===== src/rtl/reflet_context_regs.sv =====
// Reflet register bank with write-back, PC/SP stepping and a nested interrupt context stack.
// One-cycle state update on enabled, non-stalled edges; reads are combinational with no bypass.
module reflet_context_regs #(
  parameter int                  wordsize   = 16,
  parameter int                  int_levels = 4,
  parameter logic [wordsize-1:0] pc_reset   = '0,
  parameter logic [wordsize-1:0] sp_reset   = '0
) (
  input  logic                clk,
  input  logic                reset,
  input  logic                enable,
  input  logic                stall,
  input  logic                wr_valid,
  input  logic [3:0]          wr_index,
  input  logic [wordsize-1:0] wr_data,
  input  logic [1:0]          sp_op,
  input  logic                int_enter,
  input  logic [wordsize-1:0] int_vector,
  input  logic                int_return,
  input  logic [3:0]          rd_index,
  output logic [wordsize-1:0] rd_data,
  output logic [wordsize-1:0] wr_out,
  output logic [wordsize-1:0] sr_out,
  output logic [wordsize-1:0] pc_out,
  output logic [wordsize-1:0] sp_out,
  output logic                int_ack,
  output logic [3:0]          ctx_depth,
  output logic                ctx_overflow,
  output logic                ctx_underflow
);

  localparam logic [3:0] wr_id = 4'd0;
  localparam logic [3:0] sp_id = 4'd13;
  localparam logic [3:0] pc_id = 4'd14;
  localparam logic [3:0] sr_id = 4'd15;
  localparam logic [wordsize-1:0] sp_step   = wordsize'(wordsize / 8);
  localparam logic [3:0]          max_depth = 4'(int_levels);

  logic [wordsize-1:0] regs_q   [16];
  logic [wordsize-1:0] regs_d   [16];
  logic [wordsize-1:0] stk_pc_q [int_levels];
  logic [wordsize-1:0] stk_pc_d [int_levels];
  logic [wordsize-1:0] stk_wr_q [int_levels];
  logic [wordsize-1:0] stk_wr_d [int_levels];
  logic [wordsize-1:0] stk_sr_q [int_levels];
  logic [wordsize-1:0] stk_sr_d [int_levels];
  logic [3:0]          depth_q, depth_d;
  logic                ack_q, ack_d;
  logic                ovf_q, ovf_d;
  logic                unf_q, unf_d;

  logic                upd, do_push, do_pop;
  logic [wordsize-1:0] pop_pc, pop_wr, pop_sr;

  assign upd     = enable & ~stall;
  assign do_push = upd & int_enter & (depth_q < max_depth);
  assign do_pop  = upd & ~int_enter & int_return & (depth_q != 4'd0);

  // Top-of-stack lives at depth_q-1.
  always_comb begin
    pop_pc = '0;
    pop_wr = '0;
    pop_sr = '0;
    for (int i = 0; i < int_levels; i++) begin
      if (depth_q == 4'(i + 1)) begin
        pop_pc = stk_pc_q[i];
        pop_wr = stk_wr_q[i];
        pop_sr = stk_sr_q[i];
      end
    end
  end

  always_comb begin
    regs_d   = regs_q;
    stk_pc_d = stk_pc_q;
    stk_wr_d = stk_wr_q;
    stk_sr_d = stk_sr_q;
    depth_d  = depth_q;
    ack_d    = 1'b0;
    ovf_d    = ovf_q;
    unf_d    = unf_q;
    if (do_push) begin
      for (int i = 0; i < int_levels; i++) begin
        if (depth_q == 4'(i)) begin
          stk_pc_d[i] = regs_q[pc_id];
          stk_wr_d[i] = regs_q[wr_id];
          stk_sr_d[i] = regs_q[sr_id];
        end
      end
      regs_d[pc_id] = int_vector;
      depth_d       = depth_q + 4'd1;
      ack_d         = 1'b1;
    end else if (do_pop) begin
      regs_d[pc_id] = pop_pc;
      regs_d[wr_id] = pop_wr;
      regs_d[sr_id] = pop_sr;
      depth_d       = depth_q - 4'd1;
    end else if (upd) begin
      if (int_enter) ovf_d = 1'b1;
      else if (int_return) unf_d = 1'b1;
      case (sp_op)
        2'b01:   regs_d[sp_id] = regs_q[sp_id] + sp_step;
        2'b10:   regs_d[sp_id] = regs_q[sp_id] - sp_step;
        default: regs_d[sp_id] = regs_q[sp_id];
      endcase
      regs_d[pc_id] = regs_q[pc_id] + 1'b1;
      // Applied last so an explicit write wins over both SP step and PC increment.
      if (wr_valid) regs_d[wr_index] = wr_data;
    end
  end

  always_ff @(posedge clk or negedge reset) begin
    if (!reset) begin
      for (int i = 0; i < 16; i++) regs_q[i] <= '0;
      regs_q[pc_id] <= pc_reset;
      regs_q[sp_id] <= sp_reset;
      depth_q       <= 4'd0;
      ack_q         <= 1'b0;
      ovf_q         <= 1'b0;
      unf_q         <= 1'b0;
    end else begin
      regs_q  <= regs_d;
      depth_q <= depth_d;
      ack_q   <= ack_d;
      ovf_q   <= ovf_d;
      unf_q   <= unf_d;
    end
  end

  always_ff @(posedge clk) begin
    stk_pc_q <= stk_pc_d;
    stk_wr_q <= stk_wr_d;
    stk_sr_q <= stk_sr_d;
  end

  assign rd_data       = regs_q[rd_index];
  assign wr_out        = regs_q[wr_id];
  assign sr_out        = regs_q[sr_id];
  assign pc_out        = regs_q[pc_id];
  assign sp_out        = regs_q[sp_id];
  assign int_ack       = ack_q;
  assign ctx_depth     = depth_q;
  assign ctx_overflow  = ovf_q;
  assign ctx_underflow = unf_q;

endmodule


===== config.mk =====
export PLATFORM = asap7
export DESIGN_NAME = reflet_context_regs
export DESIGN_NICKNAME = d
export VERILOG_FILES = /design/src/rtl/reflet_context_regs.sv
export SDC_FILE = /design/constraint.sdc
export NUM_CORES = 1
export LEC_CHECK = 0
export BUFFER_PORTS_ARGS = -buffer_cell BUFx2_ASAP7_75t_R
export CAP_MARGIN = 20
export CORE_UTILIZATION = 51
export CORNER = WC
export CTS_CLUSTER_DIAMETER = 25
export DETAILED_ROUTE_END_ITERATION = 7
export GPL_ROUTABILITY_DRIVEN = 0
export PLACE_DENSITY = 0.7
export SETUP_SLACK_MARGIN = 20.0
export SYNTH_ARGS = -nofsm -noshare
export SYNTH_HDL_FRONTEND = slang
export SYNTH_SLANG_ARGS = --single-unit
export TNS_END_PERCENT = 20

===== constraint.sdc =====
# times in ps, capacitances in fF
create_clock -name clk -period 1940 [get_ports clk]
set_input_delay 485 -clock clk [delete_from_list [all_inputs] [get_ports clk]]
set_output_delay 485 -clock clk [all_outputs]
set_load 5 [all_outputs]

==> results of run 1 <==
==> metal layers <==
metal  track usage (%)  vias up  routed length [um]
M1                   -     8799                   -
M2                32.8    14300                3200
M3                26.4     2153                4290
M4                4.06      197                1340
M5                2.00        6                 223
M6                   0        0                   8
M7                   0        -                   0
==> stage by stage <==
stage	utilization, %	power, W
floorplan	-	0.000684
global placement	53.3	0.000736
detailed placement	53.3	0.000739
CTS	55.0	0.000903
global route	55.0	0.000930
finish	55.0	0.000904
==> registers in the layout, indices dropped and copies added, names as in the netlist <==
signal         count
regs_q           192
stk_pc_q          64
stk_sr_q          64
stk_wr_q          64
pc_out            16
sp_out            16
sr_out            16
wr_out            16
ctx_depth          4
ctx_overflow       1
ctx_underflow      1
int_ack            1
==> cells by family after synthesis <==
kind of cell,share of synthesized area [%]
flip-flops,44.5
other,0.0125
XOR/XNOR,1.10
adder cells (fa/ha/maj),0.0584
buffers and inverters,8.05
AO/OA/AOI/OAI,27.8
AND/OR/NAND/NOR,18.5
==> area by class of cell <==
cell class / count / area share (%)
Tap cell: 241 / 1.89
Inverter: 175 / 2.07
Multi-Input combinational cell: 1657 / 44.5
Sequential cell: 455 / 41.8
Clock buffer: 39 / 2.73
Tie cell: 263 / 3.09
Clock inverter: 8 / 0.243
Timing Repair Buffer: 175 / 3.62
==> power groups by stage <==
stage          clock network [W]  registers (W)  logic [W]
2_1_floorplan                  0       0.000383   0.000302
4_1_cts                 0.000167       0.000389   0.000347
6_report                0.000166       0.000389   0.000349
5_1_grt                 0.000173       0.000393   0.000363
3_5_place_dp                   0       0.000394   0.000346
3_3_place_gp                   0       0.000393   0.000343
==> worst reg2reg max path: stages (launching register included) <==
cell	delay [ps]
DFFASRHQNx1_ASAP7_75t_R	116
NAND2x1_ASAP7_75t_R	109
OR2x2_ASAP7_75t_R	132
BUFx3_ASAP7_75t_R	140
NOR2x1_ASAP7_75t_R	136
AO221x1_ASAP7_75t_R	67
OA211x2_ASAP7_75t_R	57
OR3x1_ASAP7_75t_R	50
AOI22x1_ASAP7_75t_R	24
==> layout by cell type (no fill, tap or decap), types with 32 or more instances in the layout <==
master | synthesis | layout
DFFASRHQNx1_ASAP7_75t_R | 263 | 263
AO21x1_ASAP7_75t_R | 304 | 304
OR3x1_ASAP7_75t_R | 69 | 69
TIEHIx1_ASAP7_75t_R | 1 | 263
OAI22x1_ASAP7_75t_R | 72 | 72
OA21x2_ASAP7_75t_R | 248 | 248
NAND2x1_ASAP7_75t_R | 342 | 342
AO221x1_ASAP7_75t_R | 32 | 32
AND3x1_ASAP7_75t_R | 34 | 34
AOI21x1_ASAP7_75t_R | 35 | 35
INVx1_ASAP7_75t_R | 175 | 173
NOR2x1_ASAP7_75t_R | 202 | 202
DFFHQNx1_ASAP7_75t_R | 192 | 192
OA211x2_ASAP7_75t_R | 149 | 149
BUFx2_ASAP7_75t_R | 272 | 163
==> worst max path at each step <==
stage,start,to,slack [ps],cells past startpoint
after floorplan,rd_index[0],rd_data[1],633,8
after global placement,rd_index[0],rd_data[7],423,9
after detailed placement,rd_index[0],rd_data[10],418,9
after CTS,rd_index[0],rd_data[2],416,9
after global routing,rd_index[0],rd_data[2],383,9
final,rd_index[0],rd_data[2],388,9
==> run summary, run 1 <==
In the final layout, the share of cells above drive strength 1 is 25.1%. Relative to the synthesized area, the layout overhead comes to 6.46%. The antenna violation net count after detailed routing is 0.

Of the post-synthesis cell area, the dominant cell type holds 28.5%. In the routed design, unresolved DRC markers number 0. The tools report the number of clock sinks as 455.

The count of boundary I/O pins came out at 136. The run gives 166 um^2 as the area of the multi-input gates. The part of the total power dissipated in combinational logic came out at 38.6%. The tree is rooted in a BUFx8_ASAP7_75t_R.

Internal power comes to 0.000587 W. Predominant post-synthesis flop cell: DFFASRHQNx1_ASAP7_75t_R. The later pin in the worst-skew pair is clocked with a latency of 147 ps. The number of pins exceeding their max-slew limit in the final report was 5; the buffers inserted during post-CTS setup optimization was 0. The number of fill cells in the layout came out at 3,486.

After synthesis the netlist holds a flip-flop and latch count of 455. Counting every instance in the synthesized netlist gives 2,567. The pre-antenna-repair detailed-routing pass consisted of 4 iterations. The type of the most critical hold path is reg2reg.

Using the TritonRoute via totals, the vias-per-cell ratio works out to 8.43. The flow ran to the end, but the final reports show violations. The final cell count without fillers was 3,013. The tools report the number of cells upsized or downsized after cts as 0. Global routing consumed, over all layers together, 13.3% of the routing resources. Of the total power, the clock network draws 18.4%. The run gives 677 um^2 as the floorplan core area.

Dividing the detail-routed wire length by the instance count gives 3.00 um. The logs give 372 um^2 for the summed area of non-filler cells in the final layout and 1455 ps for the required time at the worst-slack endpoint. The tool flagged a number of max-cap violations equal to 0.

The smallest hold slack is 82.9 ps. The proportion of synthesized chip area in sequential cells is 44.5%. The logs give 1 for the number of levels in the clock H-tree and 0 for the aggregate global routing overflow. For the worst vdd rail ir drop, the log shows 1230 uV.

The kind of cell with the highest combined delay along the critical path is buffers and inverters. The maximum clock insertion buffer count came out at 3. The critical path contains buffers and inverters numbering 4 combined. The synthesized area divided by synthesized cell count was 0.136 um^2.

The synthesized netlist occupies a cell area of 350 um^2. The placed instances occupy a cell area of 361 um^2. Most instantiated library cell after synthesis: NAND2x1_ASAP7_75t_R.

The cell depth of the worst hold path came out at 1. The signal on the critical path passes through BUFx8 > INVx2 > BUFx2 > NAND2x1 > OA211x2 > OA21x2 > AO21x1 > AO21x1 > BUFx2. STA puts the critical path data arrival time at 1067 ps. Ranked by instance count, the synthesized netlist is headed by 342 x NAND2x1_ASAP7_75t_R, 304 x AO21x1_ASAP7_75t_R, 272 x BUFx2_ASAP7_75t_R. The proportion of synthesized flip-flops having asynchronous set or reset was 57.8%; the via count of the first global-routing pass was 21,500. The synthesized design spends more area on one cell type than any other, namely DFFASRHQNx1_ASAP7_75t_R.

The final layout contains routed wiring with a total length of 9.05 mm. Setup repair after global routing left no endpoint under its margin. Critical-path maximum fanout: 82. The maximum clock frequency is 0.644 GHz. The category of the critical setup timing path was in2out. The width of the chip was 28.2 um; the total power divided by cell area was 2430 mW/mm^2. The fraction of power spent switching nets is 34.7%, and the number of vias in the routed layout is 25,400. Yosys attributes the largest share of cell area to DFFASRHQNx1_ASAP7_75t_R 29%, DFFHQNx1_ASAP7_75t_R 16%, NAND2x1_ASAP7_75t_R 8.6%. The wire-length estimate of the detail-placed layout is 5.93 mm.

The flip-flop and latch area was 156 um^2. The worst setup path is captured at a primary output. The run gives -0.325% as the relative slew slack.

The number of hold buffers added after cts came out at 0. At the end of the flow, the number of nets in the layout was 2,803. The leakage power summed over all cells is 3680 nW.

The setup slack of the worst register-to-register path came out at 1066 ps. The die covers 795 um^2. The port buffer count came out at 135.

The first global-routing pass estimated 13.3 mm of wire. The tools report the initial standard-cell utilization of the core as 51.6%. The worst slack after detailed placement is 418 ps, and the number of warnings issued by yosys is 1. TritonCTS built the clock tree. Clock-pin slew was measured on the worst setup and hold paths at 25 ps. Setup violations remaining at the end of the flow were counted as 0. The slowest cell on the critical path was BUFx2_ASAP7_75t_R.

The final critical path takes up 80.0% of the cycle. The synthesized netlist contains 37 unique library cells. The placement row count was 96; the setup skew after layout was 17.0 ps. The worst hold path begins at wr_out[12]$_DFFE_PN0P_. The worst register-to-register path begins at ctx_depth[3]$_DFFE_PN0P_. The number of design-rule violations left by the first detailed-router iteration was 769; the worst-case setup margin in the final layout was 388 ps. The run gives 0 ps as the aggregate negative setup slack.

The routed design could run at a clock period as short as 1552 ps. The run gives 0 as the final hold violation count. The tools report the end point of the worst hold path as wr_out[12]$_DFFE_PN0P_. The number of clock buffers added by TritonCTS is 26.

In this run, flip-flops and latches consume 43.0% of the power. Measured along the y axis, the die boundary spans 28.2 um. The worst setup path is launched from an input port.

In this run the critical register-to-register path is captured at pc_out[5]$_DFFE_PN0P_. For this design the total switching power over the nets is 0.000314 W. The largest stage delay on the critical path was 121 ps. The transition at the pin with the smallest max-transition slack was 321 ps. The cell depth of the worst flop-to-flop path was 8. The number of placed instances, taps included, is 2,966. The checks that failed: slew limit. Entering global routing, the biggest net connects 97 pins. The number of antenna diodes in the final layout is 0.
Power figures use the tool's default switching activity.
==> inputs of run 2 (changes only) <==
--- a/config.mk
+++ b/config.mk
@@ -12,7 +12,7 @@
 export CTS_CLUSTER_DIAMETER = 25
 export DETAILED_ROUTE_END_ITERATION = 7
 export GPL_ROUTABILITY_DRIVEN = 0
-export PLACE_DENSITY = 0.7
+export PLACE_DENSITY = 0.73
 export SETUP_SLACK_MARGIN = 20.0
 export SYNTH_ARGS = -nofsm -noshare
 export SYNTH_HDL_FRONTEND = slang
==> constraint.sdc (replaced) <==
# times in ps, capacitances in fF
create_clock -name clk -period 1270 [get_ports clk]
set_input_delay 317.5 -clock clk [delete_from_list [all_inputs] [get_ports clk]]
set_output_delay 317.5 -clock clk [all_outputs]
set_load 5 [all_outputs]
==> run summary, run 2 (synthesized netlist as in run 1, its figures left out) <==
The clock tree root buffer cell is BUFx8_ASAP7_75t_R (unchanged). The run finished with clean final reports. Via count normalized by instance count: 8.42 (was 8.43). The total power divided by cell area is 3680 mW/mm^2 (was 2430 mW/mm^2), and the number of inserted diodes is 0 (unchanged). The antenna violation net count after detailed routing is 0 (unchanged). For the number of nets in the layout, the log shows 2,802 (was 2,803).

Critical-path cell list: BUFx3 > INVx3 > OA211x2 > OR3x1 > AND3x1 > AO21x1 > BUFx2 (was BUFx8 > INVx2 > BUFx2 > NAND2x1 > OA211x2 > OA21x2 > AO21x1 > AO21x1 > BUFx2). TritonCTS built the clock tree. The pin count of the biggest net entering global routing was 87 (was 97); the global-route wire length before repair was 13.2 mm (was 13.3 mm). The run gives 0 (unchanged) as the aggregate global routing overflow. The tools report the worst-case setup margin in the final layout as 142 ps (was 388 ps). Number of cells upsized or downsized after cts: 0 (unchanged). The post-detailed-route DRC marker count was 0 (unchanged); the total routing resource utilization after global routing was 13.2% (was 13.3%). Worst min-delay path startpoint: wr_out[1]$_DFFE_PN0P_ (was wr_out[12]$_DFFE_PN0P_). The cell depth of the worst hold path was 1 (unchanged). The run gives 10.9% (was -0.325%) as the relative slew slack. Reg-to-reg startpoint: ctx_depth[2]$_DFFE_PN0P_ (was ctx_depth[3]$_DFFE_PN0P_). The number of max-cap violations is 0 (unchanged), and the number of endpoints failing setup at the final stage is 0 (unchanged).

The worst slack after detailed placement was 159 ps (was 418 ps). The routed length on M2 is 3.13 mm (was 3.20 mm), and the share of the cycle needed by the critical path after routing is 88.8%. Worst flop-to-flop path endpoint: regs_q[56]$_DFFE_PN0P_ (was pc_out[5]$_DFFE_PN0P_). The die span in y was 28.2 um (unchanged); the leakage power summed over all cells was 3680 nW (about the same). For the required time at the worst-slack endpoint, the log shows 953 ps (was 1455 ps).

The M4 wire length was 1.39 mm (was 1.34 mm). The leading cell type in the layout, fill and taps excluded is NAND2x1_ASAP7_75t_R (unchanged). The tools report the placed standard-cell area as 361 um^2 (about the same).

Setup skew after layout: 17.2 ps (was 17.0 ps). For the CTS buffer count, the log shows 26 (unchanged). The sort of element at the end of the critical path is a primary output (unchanged).

The logs give 0 (unchanged) for the buffers inserted during post-CTS setup optimization and 810 ps (was 1067 ps) for the arrival time of data at the critical path endpoint. The critical-path maximum fanout came out at 63 (was 82). Insertion delay to the later sink of the worst-skew pair: 144 ps (was 147 ps). The initial standard-cell utilization of the core is 51.6% (unchanged), and the post-route minimum period is 1128 ps. The run gives 372 um^2 (about the same) as the summed area of non-filler cells in the final layout.

The transition at the pin with the smallest max-transition slack came out at 285 ps (was 321 ps). The logs give 5 (was 4) for the number of iterations in the first detailed-routing pass and 0.00137 W (was 0.000904 W) for the total power. The number of flip-flops under the largest register name was 192 (unchanged); the growth of design area from synthesis to finish was 6.40% (was 6.46%). The placed wire-length estimate after detailed placement is 5.92 mm (was 5.93 mm), and the share of post-route cells with drive strength above 1 is 25.1% (about the same).

The port buffer count came out at 135 (unchanged). The aggregate negative setup slack was 0 ps (unchanged); the maximum clock insertion buffer count was 3 (unchanged). For the placement row count, the log shows 96 (unchanged). The category of the critical setup timing path was in2out (unchanged). The top register by number of flip-flops was regs_q (unchanged). The logs give 0 (was 5) for the number of pins exceeding their max-slew limit in the final report and 0 (unchanged) for the final hold violation count.

The tools report the floorplan core area as 677 um^2 (unchanged). Leading cell types in the layout, fill and taps excluded: 342 x NAND2x1_ASAP7_75t_R, 304 x AO21x1_ASAP7_75t_R, 263 x DFFASRHQNx1_ASAP7_75t_R, 263 x TIEHIx1_ASAP7_75t_R, 248 x OA21x2_ASAP7_75t_R (unchanged). The number of levels in the clock H-tree was 1 (unchanged); the setup slack of the worst register-to-register path was 422 ps (was 1066 ps). Derived from the worst setup path, the maximum achievable clock frequency is 0.887 GHz.

The critical path startpoint category is an input port (unchanged). The area of the die is 795 um^2 (unchanged), and the number of design-rule violations left by the first detailed-router iteration is 817 (was 769). The logs give 136 (unchanged) for the count of boundary I/O pins and 1890 uV (was 1230 uV) for the worst vdd rail ir drop. Slowest cell on the critical path: INVx3_ASAP7_75t_R (was BUFx2_ASAP7_75t_R). The clock transition at the register clock pins on the worst setup and hold paths after CTS was 24 ps (was 25 ps). The width of the chip was 28.2 um (unchanged). Type of the most critical hold path: reg2reg (unchanged). End point of the worst hold path: wr_out[1]$_DFFE_PN0P_ (was wr_out[12]$_DFFE_PN0P_). For the routed wire length, the log shows 9.02 mm (was 9.05 mm).

Number of hold buffers added after cts: 0 (unchanged). Setup repair after global routing left no endpoint under its margin. The tools report the number of clock sinks as 455 (unchanged). Number of vias in the routed layout: 25,400 (about the same). The cell depth of the worst flop-to-flop path came out at 7 (was 8). The largest stage delay on the critical path was 122 ps (was 121 ps). The post-detailed-route wirelength per cell is 2.99 um (was 3.00 um), and the via count of the first global-routing pass is 21,600 (was 21,500). The run gives 4.33 mm (was 4.29 mm) as the M3 layer wire length in the routed design.
run 2: report_power, final:
| part | internal (W) | switching (W) |
|---|---|---|
| combinational | 0.000261 | 0.000262 |
| clock | 0.000131 | 0.000118 |
| sequential | 0.000497 | 0.0000965 |
run 2: layout make-up:
type / count / area [um^2]
inverters: 175 / 7.70
clock inverters: 7 / 0.525
well taps: 241 / 7.03
fillers: 3395 / 305
multi-input cells: 1657 / 166
repair buffers: 174 / 13.7
clock buffers: 41 / 10.1
flip-flops and latches: 455 / 156
tie cells: 263 / 11.5
run 2: stage by stage:
stage	utilization [%]	hold WS [ps]	cells
after CTS	54.9	83.5	3013
after detailed placement	53.4	82.8	2965
after global placement	53.4	82.6	2965
final	54.9	82.9	3013
after global routing	54.9	85.5	3013
after floorplan	-	79.2	2829
run 2: how the worst max path moves through the flow:
stage                           start           to  slack (ps)  depth (start not counted)
after floorplan           rd_index[0]   rd_data[1]         298                          8
after global placement    rd_index[1]  rd_data[14]         161                          7
after detailed placement  rd_index[1]  rd_data[14]         159                          7
after CTS                 rd_index[1]  rd_data[14]         158                          7
after global routing      rd_index[1]   rd_data[9]         129                          7
final                     rd_index[1]  rd_data[15]         142                          7
run 2: critical path, delay by kind of cell:
family / cells / cell delay [ps]
buffers and inverters: 3 / 237
AO/OA/AOI/OAI: 2 / 149
AND/OR/NAND/NOR: 2 / 75
run 2: metal layers:
layer | track usage, % | up-vias | share of wire (%)
M4 | 3.10 | 163 | 15
M1 | - | 8798 | -
M3 | 26.3 | 2107 | 48
M7 | 0 | - | 0
M5 | 1.71 | 0 | 1.8
M6 | 0 | 0 | 0
M2 | 33.4 | 14300 | 35
==> inputs of run 3 (changes only) <==
--- a/config.mk
+++ b/config.mk
@@ -7,12 +7,14 @@
 export LEC_CHECK = 0
 export BUFFER_PORTS_ARGS = -buffer_cell BUFx2_ASAP7_75t_R
 export CAP_MARGIN = 20
-export CORE_UTILIZATION = 51
+export CELL_PAD_IN_SITES_DETAIL_PLACEMENT = 1
+export CELL_PAD_IN_SITES_GLOBAL_PLACEMENT = 1
+export CORE_UTILIZATION = 45
 export CORNER = WC
 export CTS_CLUSTER_DIAMETER = 25
 export DETAILED_ROUTE_END_ITERATION = 7
 export GPL_ROUTABILITY_DRIVEN = 0
-export PLACE_DENSITY = 0.73
+export PLACE_DENSITY_LB_ADDON = 0.1
 export SETUP_SLACK_MARGIN = 20.0
 export SYNTH_ARGS = -nofsm -noshare
 export SYNTH_HDL_FRONTEND = slang
==> run summary, run 3 (synthesized netlist as in run 1, its figures left out) <==
The run finished, with violations left. The checks that failed: slew limit. The tools report the number of pins exceeding their max-slew limit in the final report as 15 (was 0).

The total routing resource utilization after global routing is 13.1% (was 13.2%), and the relative slew slack is -1.16% (was 10.9%). The tools report the clock tree root buffer cell as BUFx8_ASAP7_75t_R (unchanged). The core utilization of the finished layout is 48.8% (was 54.9%), and the via count normalized by instance count is 8.35 (was 8.42). The number of iterations in the first detailed-routing pass was 4 (was 5); the placed wire-length estimate after detailed placement was 6.84 mm (was 5.92 mm). The antenna violation net count after detailed routing was 0 (unchanged); the via count of the first global-routing pass was 22,500 (was 21,600). For the placement row count, the log shows 102 (was 96). The logs give 82.9 ps (about the same) for the smallest hold slack and 0 (unchanged) for the number of inserted diodes. For the number of hold buffers added after cts, the log shows 0 (unchanged). Setup repair after global routing left no endpoint under its margin. The aggregate negative setup slack was 0 ps (unchanged).

The area of the die came out at 893 um^2 (was 795 um^2). TritonCTS built the clock tree. The reg-to-reg startpoint is ctx_depth[3]$_DFFE_PN0P_ (was ctx_depth[2]$_DFFE_PN0P_). For the number of endpoints failing setup at the final stage, the log shows 0 (unchanged). The number of levels in the clock H-tree came out at 1 (unchanged).

The buffering stage count on the worst path with inverters included came out at 3 (unchanged). The worst min-delay path startpoint is wr_out[7]$_DFFE_PN0P_ (was wr_out[1]$_DFFE_PN0P_). Largest stage delay on the critical path: 99 ps (was 122 ps). The count of boundary I/O pins was 136 (unchanged). The final cell count without fillers came out at 3,039 (was 3,013). The run gives 98 (was 87) as the pin count of the biggest net entering global routing. The post-route minimum period came out at 1099 ps (was 1128 ps).

The final hold violation count was 0 (unchanged). The top register by number of flip-flops is regs_q (unchanged). The run gives 146 ps (was 144 ps) as the insertion delay to the later sink of the worst-skew pair. Required time at the worst-slack endpoint: 953 ps (about the same). Family of cells with the greatest summed delay on the critical path: buffers and inverters (unchanged).

The category of the critical setup timing path was in2out (unchanged). The arrival time of data at the critical path endpoint is 782 ps (was 810 ps), and the post-detailed-route wirelength per cell is 3.29 um (was 2.99 um). For the number of cells upsized or downsized after cts, the log shows 0 (unchanged). The type of the most critical hold path was reg2reg (unchanged).

Share of the cycle needed by the critical path after routing: 86.5% (was 88.8%). For the number of max-cap violations, the log shows 0 (unchanged). The width of the chip came out at 29.9 um (was 28.2 um).

The number of fill cells in the layout was 4,938 (was 3,395); the number of clock sinks was 455 (unchanged). The tools report the setup skew after layout as 17.3 ps (was 17.2 ps). The run gives 0.00139 W (was 0.00137 W) as the total power.

The number of flip-flops under the largest register name is 192 (unchanged), and the clock transition at the register clock pins on the worst setup and hold paths after CTS is 24 ps (about the same). The maximum clock frequency was 0.910 GHz (was 0.887 GHz); the total power divided by cell area was 3720 mW/mm^2 (was 3680 mW/mm^2). The sort of element at the end of the critical path was a primary output (unchanged).

The critical-path maximum fanout was 64 (was 63). For the cell count after placement, the log shows 2,987 (was 2,965). Leading cell type in the layout, fill and taps excluded: NAND2x1_ASAP7_75t_R (unchanged). The maximum clock insertion buffer count was 3 (unchanged).

The number of vias in the routed layout came out at 25,400 (about the same). The floorplan core area is 766 um^2 (was 677 um^2), and the number of nets in the layout is 2,811 (was 2,802). The tools report the timing startpoint of the critical path as rd_index[0] (was rd_index[1]). The tools report the worst vdd rail ir drop as 1430 uV (was 1890 uV). The slowest cell on the critical path is BUFx6f_ASAP7_75t_R (was INVx3_ASAP7_75t_R).

The share of post-route cells with drive strength above 1 is 25.4% (was 25.1%). The buffers inserted during post-CTS setup optimization came out at 0 (unchanged). The critical path startpoint category is an input port (unchanged).

The number of design-rule violations left by the first detailed-router iteration is 778 (was 817), and the growth of design area from synthesis to finish is 6.87% (was 6.40%). The tools report the aggregate global routing overflow as 0 (unchanged). Port buffer count: 135 (unchanged). Leading cell types in the layout, fill and taps excluded: 342 x NAND2x1_ASAP7_75t_R, 304 x AO21x1_ASAP7_75t_R, 263 x DFFASRHQNx1_ASAP7_75t_R, 263 x TIEHIx1_ASAP7_75t_R, 248 x OA21x2_ASAP7_75t_R (unchanged).

Critical-path cell list: BUFx8 > BUFx6f > NAND2x1 > OA211x2 > OR3x1 > AND3x1 > AO21x1 > BUFx2 (was BUFx3 > INVx3 > OA211x2 > OR3x1 > AND3x1 > AO21x1 > BUFx2). For the routed wire length, the log shows 9.99 mm (was 9.02 mm). The die span in y was 29.9 um (was 28.2 um); the CTS buffer count was 28 (was 26). For the global-route wire length before repair, the log shows 14.4 mm (was 13.2 mm). The tools report the initial standard-cell utilization of the core as 45.7% (was 51.6%). Transition at the pin with the smallest max-transition slack: 324 ps (was 285 ps).

The leakage power summed over all cells was 3700 nW (was 3680 nW); the post-detailed-route DRC marker count was 0 (unchanged).
==> run 3: layout make-up <==
cell class / instances / area (um^2) / share of cell area (%)
clock inverter: 8 / 0.685 / 0.183
sequential: 455 / 156 / 41.7
inverter: 175 / 7.70 / 2.06
timing repair buffer: 181 / 14.3 / 3.82
tie: 263 / 11.5 / 3.08
multi-input combinational: 1657 / 166 / 44.4
tap: 256 / 7.46 / 2.00
clock buffer: 44 / 10.6 / 2.83
==> run 3: through the flow <==
| step | area (um^2) | setup WS (ps) |
|---|---|---|
| global route | 374 | 159 |
| detailed placement | 363 | 193 |
| finish | 374 | 171 |
| global placement | 363 | 202 |
| floorplan | 361 | 298 |
| CTS | 374 | 198 |
==> run 3: path summary, 6_finish.rpt <==
check	to	slack, ps	cells after the start
min	wr_out[7]$_DFFE_PN0P_	83	1
max	rd_data[7]	171	8
max reg2reg	regs_q[53]$_DFFE_PN0P_	510	7
min reg2reg	wr_out[7]$_DFFE_PN0P_	83	1
max in group asynchronous	regs_q[97]$_DFFE_PN0P_	843	2
min in group asynchronous	ctx_overflow$_DFFE_PN0P_	181	1
==> run 3: metal layers <==
metal	vias up	global-route usage [%]	wire length, um
M1	8818	-	-
M2	15000	32.0	3890
M3	1467	27.6	4980
M4	139	2.59	933
M5	0	1.54	184
M6	0	0	0
M7	-	0	0
==> run 3: power by group <==
group / switching, W / leakage (nW) / internal (W)
registers: 0.0000974 / 1350 / 0.000497
logic: 0.000270 / 2120 / 0.000262
clock network: 0.000122 / 234 / 0.000137
